==> config.mk <==
export PLATFORM = ihp-sg13g2
export DESIGN_NAME = prefetcher
export DESIGN_NICKNAME = d
export VERILOG_FILES = /design/src/rtl/prefetcher.sv
export SDC_FILE = /design/constraint.sdc
export NUM_CORES = 1
export LEC_CHECK = 0
export BUFFER_PORTS_ARGS = -buffer_cell sg13g2_buf_2
export CORE_ASPECT_RATIO = 1.1
export CORE_MARGIN = 25
export CORE_UTILIZATION = 55
export CTS_CLUSTER_SIZE = 8
export DETAILED_ROUTE_END_ITERATION = 10
export PLACE_DENSITY = 0.84
export SLEW_MARGIN = 20
export SYNTH_ARGS = -nofsm -noshare
export SYNTH_HDL_FRONTEND = slang
export SYNTH_SLANG_ARGS = --single-unit
==> constraint.sdc <==
create_clock -name clk -period 3.2 [get_ports clk]
set_input_delay 0.48 -clock clk [delete_from_list [all_inputs] [get_ports clk]]
set_output_delay 0.48 -clock clk [all_outputs]
set_load 0.01 [all_outputs]
==> src/rtl/prefetcher.sv <==
// Stride/next-line prefetcher: trains on tag-check accesses and queues line-aligned prefetch addresses.
// Optional stride training is compiled in with `define PREFETCH_STRIDE_EN; without it this is a pure next-line prefetcher.
module prefetcher #(
  parameter int ADDR_WIDTH      = 32,
  parameter int LINE_BYTES      = 64,
  parameter int PREFETCH_DEGREE = 2,
  parameter int QUEUE_DEPTH     = 4
) (
  input  logic                  clk,
  input  logic                  rst_n,
  input  logic [ADDR_WIDTH-1:0] access_addr,
  input  logic                  access_valid,
  input  logic                  cache_miss,
  output logic [ADDR_WIDTH-1:0] prefetch_addr,
  output logic                  prefetch_valid,
  input  logic                  prefetch_ready
);

  localparam int PTR_W = (QUEUE_DEPTH > 1) ? $clog2(QUEUE_DEPTH) : 1;
  localparam logic [ADDR_WIDTH-1:0] LINE_STEP = ADDR_WIDTH'(LINE_BYTES);
  localparam logic [ADDR_WIDTH-1:0] LINE_MASK = ~(LINE_STEP - 1'b1);
  localparam logic [3:0] DEGREE = 4'(PREFETCH_DEGREE);
  localparam logic [PTR_W:0] DEPTH = (PTR_W+1)'(QUEUE_DEPTH);

  logic [ADDR_WIDTH-1:0] line;
  logic [1:0]            conf_new;
  logic [ADDR_WIDTH-1:0] stride_sel;
  logic                  trigger;

  assign line = access_addr & LINE_MASK;

`ifdef PREFETCH_STRIDE_EN
  logic [ADDR_WIDTH-1:0] last_line;
  logic [ADDR_WIDTH-1:0] last_stride;
  logic [ADDR_WIDTH-1:0] stride_new;
  logic [ADDR_WIDTH-1:0] delta;
  logic [1:0]            conf;
  logic                  has_hist;

  assign delta = line - last_line;

  // The first access after reset only seeds history, so confidence cannot move on it.
  always_comb begin
    conf_new   = conf;
    stride_new = last_stride;
    if (access_valid && has_hist) begin
      if (delta == last_stride && delta != '0) begin
        conf_new = (conf == 2'd3) ? 2'd3 : conf + 2'd1;
      end else begin
        conf_new   = 2'd0;
        stride_new = delta;
      end
    end
  end

  always_ff @(posedge clk) begin
    if (!rst_n) begin
      last_line   <= '0;
      last_stride <= '0;
      conf        <= 2'd0;
      has_hist    <= 1'b0;
    end else if (access_valid) begin
      last_line   <= line;
      last_stride <= stride_new;
      conf        <= conf_new;
      has_hist    <= 1'b1;
    end
  end

  assign stride_sel = (conf_new >= 2'd2) ? stride_new : LINE_STEP;
`else
  assign conf_new   = 2'd0;
  assign stride_sel = LINE_STEP;
`endif

  assign trigger = access_valid && (cache_miss || conf_new >= 2'd2);

  // Generator: a trigger reloads it and suppresses the push for that cycle.
  logic [ADDR_WIDTH-1:0] gen_base;
  logic [ADDR_WIDTH-1:0] gen_step;
  logic [ADDR_WIDTH-1:0] cand;
  logic [ADDR_WIDTH-1:0] last_push;
  logic [3:0]            gen_cnt;
  logic                  has_push;
  logic                  gen_go;
  logic                  push;
  logic                  pop;
  logic                  full;

  assign cand   = gen_base + gen_step;
  assign gen_go = !trigger && gen_cnt != 4'd0 && !full;
  assign push   = gen_go && !(has_push && cand == last_push);

  always_ff @(posedge clk) begin
    if (!rst_n) begin
      gen_base  <= '0;
      gen_step  <= '0;
      gen_cnt   <= 4'd0;
      last_push <= '0;
      has_push  <= 1'b0;
    end else if (trigger) begin
      gen_base <= line;
      gen_step <= stride_sel;
      gen_cnt  <= DEGREE;
    end else if (gen_go) begin
      gen_base <= cand;
      gen_cnt  <= gen_cnt - 4'd1;
      if (push) begin
        last_push <= cand;
        has_push  <= 1'b1;
      end
    end
  end

  // Issue FIFO. Handshake: the head transfers on any edge where prefetch_valid && prefetch_ready;
  // prefetch_valid never drops and prefetch_addr never changes while waiting for ready.
  logic [ADDR_WIDTH-1:0] mem [QUEUE_DEPTH];
  logic [PTR_W-1:0]      wr_ptr;
  logic [PTR_W-1:0]      rd_ptr;
  logic [PTR_W:0]        count;
  logic [ADDR_WIDTH-1:0] last_out;

  assign full           = (count == DEPTH);
  assign prefetch_valid = (count != '0);
  assign pop            = prefetch_valid && prefetch_ready;
  assign prefetch_addr  = prefetch_valid ? mem[rd_ptr] : last_out;

  always_ff @(posedge clk) begin
    if (push) mem[wr_ptr] <= cand;
  end

  always_ff @(posedge clk) begin
    if (!rst_n) begin
      wr_ptr   <= '0;
      rd_ptr   <= '0;
      count    <= '0;
      last_out <= '0;
    end else begin
      if (push) wr_ptr <= wr_ptr + 1'b1;
      if (pop) begin
        rd_ptr   <= rd_ptr + 1'b1;
        last_out <= mem[rd_ptr];
      end
      case ({push, pop})
        2'b10:   count <= count + 1'b1;
        2'b01:   count <= count - 1'b1;
        default: count <= count;
      endcase
    end
  end

endmodule

== After elaboration in Yosys (flattened, before gate mapping) ==
Memories as Yosys holds them, arrays and structs flattened. A register that Yosys moved wholly into a read port is not among the register bits.
Cells that the tools add are included.
Storage, ports and cells
  bits of input ports: 37
  memories: 1
  output and inout port bits: 33
  RAM bits: 128
  register bits: 109
Memories
  mem: words 4, width 32, rd ports 1, clocked after memory_dff 1, write ports 1, RTL line 117  | logic [ADDR_WIDTH-1:0] mem [QUEUE_DEPTH];
Operators by class
  multiplexer cells: 10
  bitwise gates (word level): 2
  add/sub/neg operators: 6
  equal/unequal tests: 4
  reduce and logical (&&, ||, !) cells: 15
Operators by type and width (number)
  $mux 32: 3
  $add 32x7->32: 1
  $eq 32x32->1: 1
  $mux 2: 4
  $logic_and 1x1->1: 6
  $pmux 3 s2: 1
  $add 2x1->2 const B: 2
  $reduce_bool 2->1: 2
  $reduce_bool 4->1: 1
  $sub 4x1->4 const B: 1
  $add 3x1->3 const B: 1
  $eq 3x3->1 const B: 1
  $logic_not 1->1: 3
  $reduce_and 3->1: 1
  $reduce_bool 3->1: 1
  $sub 3x1->3 const B: 1
  $eq 2x1->1 const B: 1
  $eq 2x2->1 const B: 1
  $mux 1: 2
  $not 1->1: 2
  $reduce_or 2->1: 1

== Depth between registers and ports, before layout ==
Gate-level depths: netlist of run 1.
  depth after elaboration: 7
  mapped depth: 15

== Worst setup path before layout of run 1 ==
OpenSTA, ideal clock, no wires.
  kind: reg-to-reg
  start: register gen_base[8]
  end: memory mem[2][19]
  path buffers: 6
  clock period less this slack: 2138 ps
  setup slack: 1062 ps
  data required time: 3077 ps
  arrival time: 2015 ps
  setup time: 123 ps
  cell stages (with the launch flop): 16
  cells stage by stage: dfrbpq_1 buf_8 nand4_1 buf_2 or4_1 buf_4 nor3_2 xnor2_1 nand4_1 nor4_1 a21oi_2 buf_8 nand3_1 buf_8 buf_8 mux2_1
Between the ends
  word-level cells in the longest chain between the ends: 7
Ends and longest elaborated chain
  start, declared: RTL line 79  | logic [ADDR_WIDTH-1:0] gen_base;
  start signal, assigned: RTL line 102  | gen_base <= line;
  start signal, assigned: RTL line 106  | gen_base <= cand;
  $add 32x7->32 (*): RTL line 90  | assign cand = gen_base + gen_step;
  $eq 32x32->1: RTL line 92  | assign push = gen_go && !(has_push && cand == last_push);
  $logic_and 1x1->1: RTL line 92
  $logic_not 1->1: RTL line 92
  $logic_and 1x1->1: RTL line 92
  $mux 1: RTL line 129  | if (push) mem[wr_ptr] <= cand;
  $mux 1 (not written as such): RTL line 129
  end, declared: RTL line 117
Every way passes the cells marked *; elsewhere a longest branch is shown, timed or not.

== Worst setup path after layout of run 1 ==
  start: register gen_base[6]
  end: memory mem[2][6]
The elaborated chain is that of the path after synthesis.

==> metrics.yaml, run 1 <==
sta:
  fin_crit_ns: 2.835
  finalHoldViolCount: 0
  setup_viol: 0
  fin_crit_sh: 0.8861
  fmax_mhz: 352.7
  grt_setup_unrepaired: "no"
  slew-limit-headroom: 0.8023
  setup_tns_ns: 0
  drv_fanout: 1
  worst_pin_slew_ns: 0.4956
  clock_skew_ns: 0.009014
  slew_viol_final: 0
floorplan:
  taps: 0
  die-area_sq_mm: 0.05649
  initial_core_util: 0.5640
  ios: 70
  die_h_um: 246.8
  core_sq_mm: 0.03433
  num_rows: 51
  die_x_um: 228.9
clock_network:
  holdBufCountCts: 0
  clk_pin_slew_ns: 0.03
  cts_setup_buffers: 0
  cts_resized: 0
  clock_sinks: 197
  cts_buffers: 49
  clockBufferDepth: 3
  root_buffer: "buf_8"
  clk_latency_ns: 0.38
  cts_max_level: 5
  cts_tree: "done"
route:
  metal2_length_mm: 17.73
  wl_metal3_mm: 13.77
  vias: 7298
  drt_iter0_markers: 320
  avgRoutedWirePerCell_um: 25.38
  vias_per_cell: 5.733
  drt_pass1_iterations: 5
  routed_wl_mm: 32.32
  metal4_length_um: 819
  route.detailed.drc: 0
  ant_nets: 0
critical_path:
  critPathKind: "reg2reg"
  crit_path_max_incr_delay_ns: 0.32
  cp_slowest_cell: "nand4_1"
  required_ns: 3.45
  cp-end-kind: "flop"
  crit_top_cell: "buf_1"
  arrival_ns: 3.08
  crit_chain: "nand4_1 -> buf_1 -> or4_1 -> buf_1 -> or3_1 -> nand3_1 -> nand3_1 -> nor4_1 -> a21oi_2 -> nand3_1 -> buf_1 -> buf_1 -> mux2_1"
  critPathLaunchType: "flop"
  path_max_fanout: 8
logic_synthesis:
  ys_top_cells_by_area: "dfrbpq_1 50%, mux2_1 15%, mux4_1 5.1%"
  yosysMostFrequentCell: "dfrbpq_1"
  synthFlopType: "dfrbpq_1"
  synth_cell_types: 35
  yosys_warnings: 1
  postSynthAreaPerCell_sq_um: 19.82
  syn_inst: 977
  synth.top_cells.by_count: "197 x dfrbpq_1, 163 x mux2_1, 111 x nor2_1, 61 x buf_1, 59 x nand2_1"
  synth_top_area_frac: 0.4984
  synth-seq-cells: 197
  syn_area_sq_mm: 0.01936
  synth_top_cell_by_area: "dfrbpq_1"
  ys_seq_area_frac: 0.4984
placed_design:
  port_buffers: 57
  hpwl_mm: 24.65
  gp_congestion: 0.4878
status:
  status: "finished, violations left"
  failed_checks: "fanout limit"
grt:
  grt_max_degree: 17
  grt_pass1_vias: 7686
  grt_pass1_wl_mm: 50.80
  grt-ovfl-total: 0
  busiest_layer: "Metal2"
  grt.total_usage: 0.07690
  metal2_usage: 0.1937
  use_metal3: 0.1202
  use_metal4: 0.0007669
  antenna_found_initial: 0
job:
  maxCapViolations: 0
layout:
  area_delta_synth_final_pct: 16.10
  num_antenna_cells: 0
  post-route-util: 0.6548
  finalNetCount: 1307
  drive_gt1_frac: 0.09348
pwr:
  leakagePower_nw: 886.4
  ir_drop_uv: 8404
  p_per_area_mw_per_mm2: 403.6
min_path:
  hold_class: "reg2reg"
## kinds of logic (layout without fill, tap and decap cells)
family	after synthesis	count (layout)	synth area share
AO/OA/AOI/OAI	68	68	0.03523
buffers and inverters	109	204	0.05425
AND/OR/NAND/NOR	340	340	0.1535
multiplexers	189	189	0.2039
flip-flops	197	197	0.4984
other	2	203	0.0007496
XOR/XNOR	72	72	0.05397
## cell usage in the layout (no fill, tap or decap)
master    synthesis  routed
a221oi_1          5       5
a21oi_2           1       1
nand3b_1          7       7
xor2_1           37      37
nor3_1           38      38
a21o_1            9       9
nor3_2            2       2
mux2_1          163     163
nand2_1          59      59
nand4_1          15      15
buf_2            13      61
buf_1            61      72
tiehi             1     197
and4_1            5       5
and3_1            3       3
nand3_1          23      23
or4_1             1       1
buf_4             5       1
buf_8            14      33
and3_2            1       1
xnor2_1          35      35
buf_16            0      16
nor4_2            4       4
or3_1             5       5
nand2b_1          9       9
nor2b_1           7       7
nor2_1          111     111
mux4_1           26      26
nor4_1            7       7
inv_1            16      21
dfrbpq_1        197     197
tielo             1       6
o21ai_1          40      40
a21oi_1          13      13
and2_1           38      38
or2_1             5       5
## final timing paths
| check | from | to | slack, ns | cells past startpoint |
|---|---|---|---|---|
| min | gen_cnt[3] | gen_cnt[3] | 0.27 | 2 |
| max | gen_base[6] | mem[2][6] | 0.36 | 13 |
| min reg2reg | gen_cnt[3] | gen_cnt[3] | 0.27 | 2 |
| max reg2reg | gen_base[6] | mem[2][6] | 0.36 | 13 |
## worst max-delay path: cells and delay by family, from the launching register on
| kind | cells | cell delay [ns] |
|---|---|---|
| flops | 1 | 0.27 |
| mux | 1 | 0.22 |
| simple gates | 7 | 1.22 |
| buf+inv | 4 | 0.84 |
| compound gates | 1 | 0.16 |
## through the flow
| stage | worst slack (ns) | area, sq um | total power, W | instances | hold WS, ns |
|---|---|---|---|---|---|
| after floorplan | 1.062 | 20820 | 0.006397 | 1178 | 0.2530 |
| after global placement | 0.4302 | 20950 | 0.006765 | 1219 | 0.2607 |
| after detailed placement | 0.3864 | 20950 | 0.006865 | 1219 | 0.2682 |
| after CTS | 0.3426 | 22480 | 0.009116 | 1273 | 0.2758 |
| after global routing | 0.1174 | 22480 | 0.009456 | 1273 | 0.2755 |
| final | 0.3646 | 22480 | 0.009073 | 1273 | 0.2726 |
## registers in the layout, indices dropped and copies added (netlist names), 2 cells and up, named ones only
name / flops
gen_base: 26
last_out: 26
rd_ptr: 2
last_push: 26
gen_cnt: 4
count: 3
mem: 104
wr_ptr: 2
## layout make-up
cell class / count / area [sq um]
Clock inverter: 5 / 27.22
Timing Repair Buffer: 134 / 1090
Fill cell: 1588 / 11850
Sequential cell: 197 / 9651
Multi-Input combinational cell: 669 / 8647
Tie cell: 203 / 1473
Inverter: 16 / 87.09
Clock buffer: 49 / 1504
## metal layers
| metal | vias to the layer above | part of all wire |
|---|---|---|
| Metal5 | - | 0 |
| Metal4 | 0 | 0.025 |
| Metal3 | 158 | 0.43 |
| Metal2 | 3218 | 0.55 |
| Metal1 | 3922 | - |
## report_power, final
part | switching, W | internal [W] | total, W
Sequential | 0.000340 | 0.00434 | 0.00468
Combinational | 0.000952 | 0.00121 | 0.00216
Clock | 0.000738 | 0.00149 | 0.00223
Total | 0.00203 | 0.00704 | 0.00907
No activity file was read; power rests on OpenSTA's default activity.
==> inputs of run 2 (changes only) <==
--- a/config.mk
+++ b/config.mk
@@ -11,7 +11,7 @@
 export CORE_UTILIZATION = 55
 export CTS_CLUSTER_SIZE = 8
 export DETAILED_ROUTE_END_ITERATION = 10
-export PLACE_DENSITY = 0.84
+export PLACE_DENSITY = 0.87
 export SLEW_MARGIN = 20
 export SYNTH_ARGS = -nofsm -noshare
 export SYNTH_HDL_FRONTEND = slang
==> constraint.sdc (replaced) <==
create_clock -name clk -period 2.5 [get_ports clk]
set_input_delay 0.25 -clock clk [delete_from_list [all_inputs] [get_ports clk]]
set_output_delay 0.25 -clock clk [all_outputs]
set_load 0.01 [all_outputs]
==> run 2 against run 1 <==
  * The run still ends with fanout limit unresolved
  * Non-clock buffer count increased by 30
  * Sequential share of layout area fell by 0.92 points
  * Core utilization is 1.4 points higher
  * Wire length grew 4.6%
  * Total power increased by 30%
  * Highest routed layer unchanged
==> metrics.yaml, run 2 (synthesis gave the netlist of run 1 again) <==
sta:
  drv_fanout: 1
  setup_viol: 0
  fin_crit_sh: 0.9360
  slew-limit-headroom: 0.8416
  slew_viol_final: 0
  fmax_mhz: 427.3
  worst_pin_slew_ns: 0.3973
  clock_skew_ns: 0.007348
  setup_tns_ns: 0
  fin_crit_ns: 2.340
  finalHoldViolCount: 0
  setup_ws_ns: 0.1599
pwr:
  clkPwrFrac: 0.242
  switching_share: 0.2254
  p_int_w: 0.009159
  ir_drop_uv: 5327
  combPwrFrac: 0.252
  p_per_area_mw_per_mm2: 514.8
  p_seq_frac: 0.507
  leakagePower_nw: 866.7
  p_sw_w: 0.002665
layout:
  area_delta_synth_final_pct: 18.63
  finalNetCount: 1337
  drive_gt1_frac: 0.1074
  largest_register_ffs: 104
  num_antenna_cells: 0
  design_area_sq_mm: 0.02297
  top_register: "mem"
  final_cell_mix: "197 x dfrbpq_1, 197 x tiehi, 163 x mux2_1, 111 x nor2_1, 82 x buf_1"
critical_path:
  crit_start: "gen_base[8]"
  cp_top_family: "simple AND/OR/NAND/NOR gates"
  path_max_fanout: 7
  reg2reg_to: "mem[1][16]"
  critPathBufInv: 4
  critPathKind: "reg2reg"
  crit_chain: "nand4_1 -> buf_2 -> nor4_2 -> buf_2 -> and4_1 -> xor2_1 -> xor2_1 -> nor4_2 -> a21oi_2 -> nand3b_1 -> buf_4 -> buf_1 -> mux2_1"
  crit_path_max_incr_delay_ns: 0.19
  required_ns: 2.75
  critPathLaunchType: "flop"
  cp_slowest_cell: "dfrbpq_1"
  r2r_slack_ns: 0.16
  arrival_ns: 2.59
  timing.rr.start: "gen_base[8]"
  cp-end-kind: "flop"
  reg2reg_depth: 13
floorplan:
  initial_core_util: 0.5640
  ios: 70
  die_h_um: 246.8
  die-area_sq_mm: 0.05649
  num_rows: 51
  taps: 0
  core_sq_mm: 0.03433
  die_x_um: 228.9
route:
  vias: 7498
  wl_metal3_mm: 14.00
  routed_wl_mm: 33.79
  metal4_length_mm: 1.206
  metal2_length_mm: 18.58
  route.detailed.drc: 0
  vias_per_cell: 5.754
  ant_nets: 0
  drt_pass1_iterations: 5
  drt_iter0_markers: 423
  avgRoutedWirePerCell_um: 25.93
grt:
  grt_pass1_wl_mm: 53.09
  grt_pass1_vias: 7922
  grt_max_degree: 17
  antenna_found_initial: 0
  grt.total_usage: 0.08041
  grt-ovfl-total: 0
min_path:
  worstHoldEndpoint: "gen_base[12]"
  hp-start: "access_addr[12]"
  hold_depth: 3
  hold_class: "in2reg"
clock_network:
  cts_buffers: 49
  root_buffer: "buf_8"
  clockBufferDepth: 3
  cts_max_level: 5
  clk_latency_ns: 0.37
  clk_pin_slew_ns: 0.03
  cts_tree: "done"
  clock_sinks: 197
  holdBufCountCts: 0
job:
  maxCapViolations: 0
status:
  status: "finished, violations left"
  failed_checks: "fanout limit"
placed_design:
  place_ws_ns: 0.08164
  gp_congestion: 0.4859
  port_buffers: 57
  place_area_sq_mm: 0.02136
  hpwl_mm: 26.17
run 2: cell types whose count changed in the layout (fill, tap and decap cells not counted), sizes merged:
cell  delta
buf     +30
run 2: cell type report:
| type | count | area (sq um) |
|---|---|---|
| Multi-Input combinational cell | 669 | 8658 |
| Timing Repair Buffer | 164 | 1569 |
| Clock buffer | 49 | 1504 |
| Clock inverter | 5 | 27.22 |
| Fill cell | 1560 | 11360 |
| Tie cell | 203 | 1473 |
| Inverter | 16 | 87.09 |
| Sequential cell | 197 | 9651 |
run 2: metal layers:
metal   global-route usage  part of all wire  up-vias
Metal1                   -                 -     3993
Metal2              0.2069              0.55     3320
Metal3              0.1215              0.41      185
Metal4            0.001687             0.036        0
Metal5                   0                 0        -
run 2: worst max-delay path by stage:
stage                     cells past startpoint    endpoint
after floorplan                              15  mem[2][19]
after global placement                       12  mem[1][14]
after detailed placement                     11  mem[1][16]
after CTS                                    12  mem[1][21]
after global routing                         13  mem[1][16]
final                                        13  mem[1][16]
run 2: worst reg2reg max path: stages, from the launching register on:
cell and delay, ns:
dfrbpq_1 0.19, nand4_1 0.12, buf_2 0.15, nor4_2 0.19, buf_2 0.16, and4_1 0.18
xor2_1 0.17, xor2_1 0.12, nor4_2 0.19, a21oi_2 0.13, nand3b_1 0.10, buf_4 0.14
buf_1 0.17, mux2_1 0.19
run 2: power groups by stage:
| stage | clock network [W] | logic [W] | registers, W |
|---|---|---|---|
| 2_1_floorplan | 0 | 0.00235 | 0.00583 |
| 3_3_place_gp | 0 | 0.00285 | 0.00597 |
| 3_5_place_dp | 0 | 0.00293 | 0.00602 |
| 4_1_cts | 0.00288 | 0.00296 | 0.00600 |
| 5_1_grt | 0.00302 | 0.00323 | 0.00606 |
| 6_report | 0.00286 | 0.00298 | 0.00599 |
run 2: repair_timing:
action / CTS / global route
resized for setup: 0 / 1
setup buffers: 0 / 6
endpoints found under the setup margin: 0 / 102
run 2: through the flow:
stage	util	std cells	power [W]	hold WS (ns)
final	0.6691	1303	0.01183	0.06865
after CTS	0.6667	1297	0.01183	0.05212
after global placement	0.6221	1243	0.008824	0.2617
after floorplan	-	1178	0.008189	0.2530
after detailed placement	0.6221	1243	0.008954	0.2707
after global routing	0.6691	1303	0.01232	0.04107
==> inputs of run 3 (changes only) <==
--- a/config.mk
+++ b/config.mk
@@ -11,7 +11,7 @@
 export CORE_UTILIZATION = 55
 export CTS_CLUSTER_SIZE = 8
 export DETAILED_ROUTE_END_ITERATION = 10
-export PLACE_DENSITY = 0.87
+export PLACE_DENSITY = 0.84
 export SLEW_MARGIN = 20
 export SYNTH_ARGS = -nofsm -noshare
 export SYNTH_HDL_FRONTEND = slang
==> constraint.sdc (replaced) <==
create_clock -name clk -period 2.25 [get_ports clk]
set_input_delay 0.225 -clock clk [delete_from_list [all_inputs] [get_ports clk]]
set_output_delay 0.225 -clock clk [all_outputs]
set_load 0.05 [all_outputs]
==> run 3 against run 2 <==
  * The run still ends with fanout limit unresolved
  * Register-to-register slack worse by 0.06 ns
  * Non-clock buffer count up 38
  * Total power up 14%
  * Sequential share of layout area down 0.68 points
  * Critical path depth up 1
  * Global-route usage down 0.20 points
  * First-iteration DRC count down 2.6%
  * Sequential power up 11%
  * Worst setup slack worse by 0.059 ns
  * Maximum frequency up 8.9%
  * Die area unchanged
==> metrics.yaml, run 3 (synthesis gave the netlist of run 1 again) <==
status:
  status: "finished, violations left"
  failed_checks: "fanout limit"
route:
  vias: 7616
  route.detailed.drc: 0
  drt_iter0_markers: 412
  ant_nets: 0
  drt_pass1_iterations: 5
  vias_per_cell: 5.679
  routed_wl_mm: 33.82
  avgRoutedWirePerCell_um: 25.22
placed_design:
  port_buffers: 57
  dp_cells: 1268
  hpwl_mm: 24.98
  place_area_sq_mm: 0.02150
  gp_congestion: 0.4914
layout:
  final-seq-area_sq_mm: 0.009662
  num_antenna_cells: 0
  drive_gt1_frac: 0.1216
  final_cells: 1341
  area_delta_synth_final_pct: 20.72
  final_cell_mix: "197 x tiehi, 191 x dfrbpq_1, 163 x mux2_1, 111 x nor2_1, 103 x buf_1"
  finalNetCount: 1375
  top_register: "mem"
  largest_register_ffs: 104
  multiInputGateArea_sq_mm: 0.008669
  nFillCells: 1527
  design_area_sq_mm: 0.02337
  layout_commonest_cell: "tiehi"
sta:
  setup_tns_ns: 0
  clock_skew_ns: 0.01854
  drv_fanout: 1
  fin_crit_ns: 2.149
  slew_viol_final: 0
  holdWs_ns: 0.04247
  slew-limit-headroom: 0.8421
  grt_setup_unrepaired: "yes"
  finalHoldViolCount: 0
  fmax_mhz: 465.4
  worst_pin_slew_ns: 0.3958
  fin_crit_sh: 0.9550
  setup_viol: 0
pwr:
  ir_drop_uv: 7976
  leakagePower_nw: 845.3
  p_per_area_mw_per_mm2: 575.7
grt:
  grt_pass1_vias: 7881
  busiest_layer: "Metal2"
  grt_max_degree: 17
  use_metal3: 0.1239
  grt-ovfl-total: 0
  grt_pass1_wl_mm: 51.96
  use_metal4: 0.001380
  metal2_usage: 0.1952
  grt.total_usage: 0.07841
  antenna_found_initial: 0
critical_path:
  path_max_fanout: 8
  cp-end-kind: "flop"
  critPathKind: "reg2reg"
  required_ns: 2.51
  critPathLaunchType: "flop"
  arrival_ns: 2.41
floorplan:
  die_x_um: 228.9
  die-area_sq_mm: 0.05649
  core_sq_mm: 0.03433
  taps: 0
  initial_core_util: 0.5640
  ios: 70
  die_h_um: 246.8
  num_rows: 51
clock_network:
  clk_latency_ns: 0.38
  cts_tree: "done"
  clk_pin_slew_ns: 0.03
  root_buffer: "buf_8"
  cts_buffers: 49
  clock_sinks: 197
  clockBufferDepth: 3
  cts_max_level: 5
min_path:
  hold_class: "in2reg"
job:
  maxCapViolations: 0
run 3: routing by layer:
layer   share of wire  wire length [um]
Metal2           0.55             18470
Metal3           0.43             14380
Metal4          0.029               975
Metal5        0.00012                 4
run 3: power by group:
part           internal (W)  switching [W]
registers           0.00618       0.000491
logic               0.00194        0.00166
clock network       0.00212        0.00107
total                0.0102        0.00322
run 3: layout make-up:
cell class,instances,share of cell area
multi-input cells,669,0.3709
flip-flops and latches,197,0.4133
clock inverters,5,0.001164
inverters,16,0.003726
clock buffers,49,0.06435
tie cells,203,0.06303
repair buffers,202,0.08352
run 3: path summary, 6_finish.rpt:
kind | startpoint | end | slack (ns) | cells after the start
max | gen_base[15] | mem[3][29] | 0.10 | 14
min | rst_n | last_out[9] | 0.04 | 2
max reg2reg | gen_base[15] | mem[3][29] | 0.10 | 14
min reg2reg | gen_cnt[3] | gen_cnt[3] | 0.27 | 2
run 3: what timing repair did:
action	4_1_cts	5_1_grt
setup buffers	0	18
endpoints found under the setup margin	0	121
hold endpoints to repair	0	1
resized for setup	0	33
hold buffers	0	1
run 3: critical path, cell delays in order, from the launching register on:
cell and delay (ns):
dfrbpq_1 0.19, nand4_1 0.11, buf_2 0.12, or4_1 0.27
buf_2 0.11, nor4_2 0.10, xnor2_1 0.17, xor2_1 0.12
nor4_2 0.19, a21oi_2 0.13, buf_1 0.09, nand3_1 0.06
buf_8 0.11, buf_1 0.11, mux2_1 0.16
run 3: metrics by stage:
step / power (W) / util / worst slack, ns
after global placement: 0.009997 / 0.6261 / 0.1020
after floorplan: 0.009335 / - / 0.1122
after CTS: 0.01333 / 0.6707 / 0.01364
after global routing: 0.01401 / 0.6809 / -0.04136
after detailed placement: 0.01014 / 0.6261 / 0.03751
final: 0.01346 / 0.6809 / 0.1011
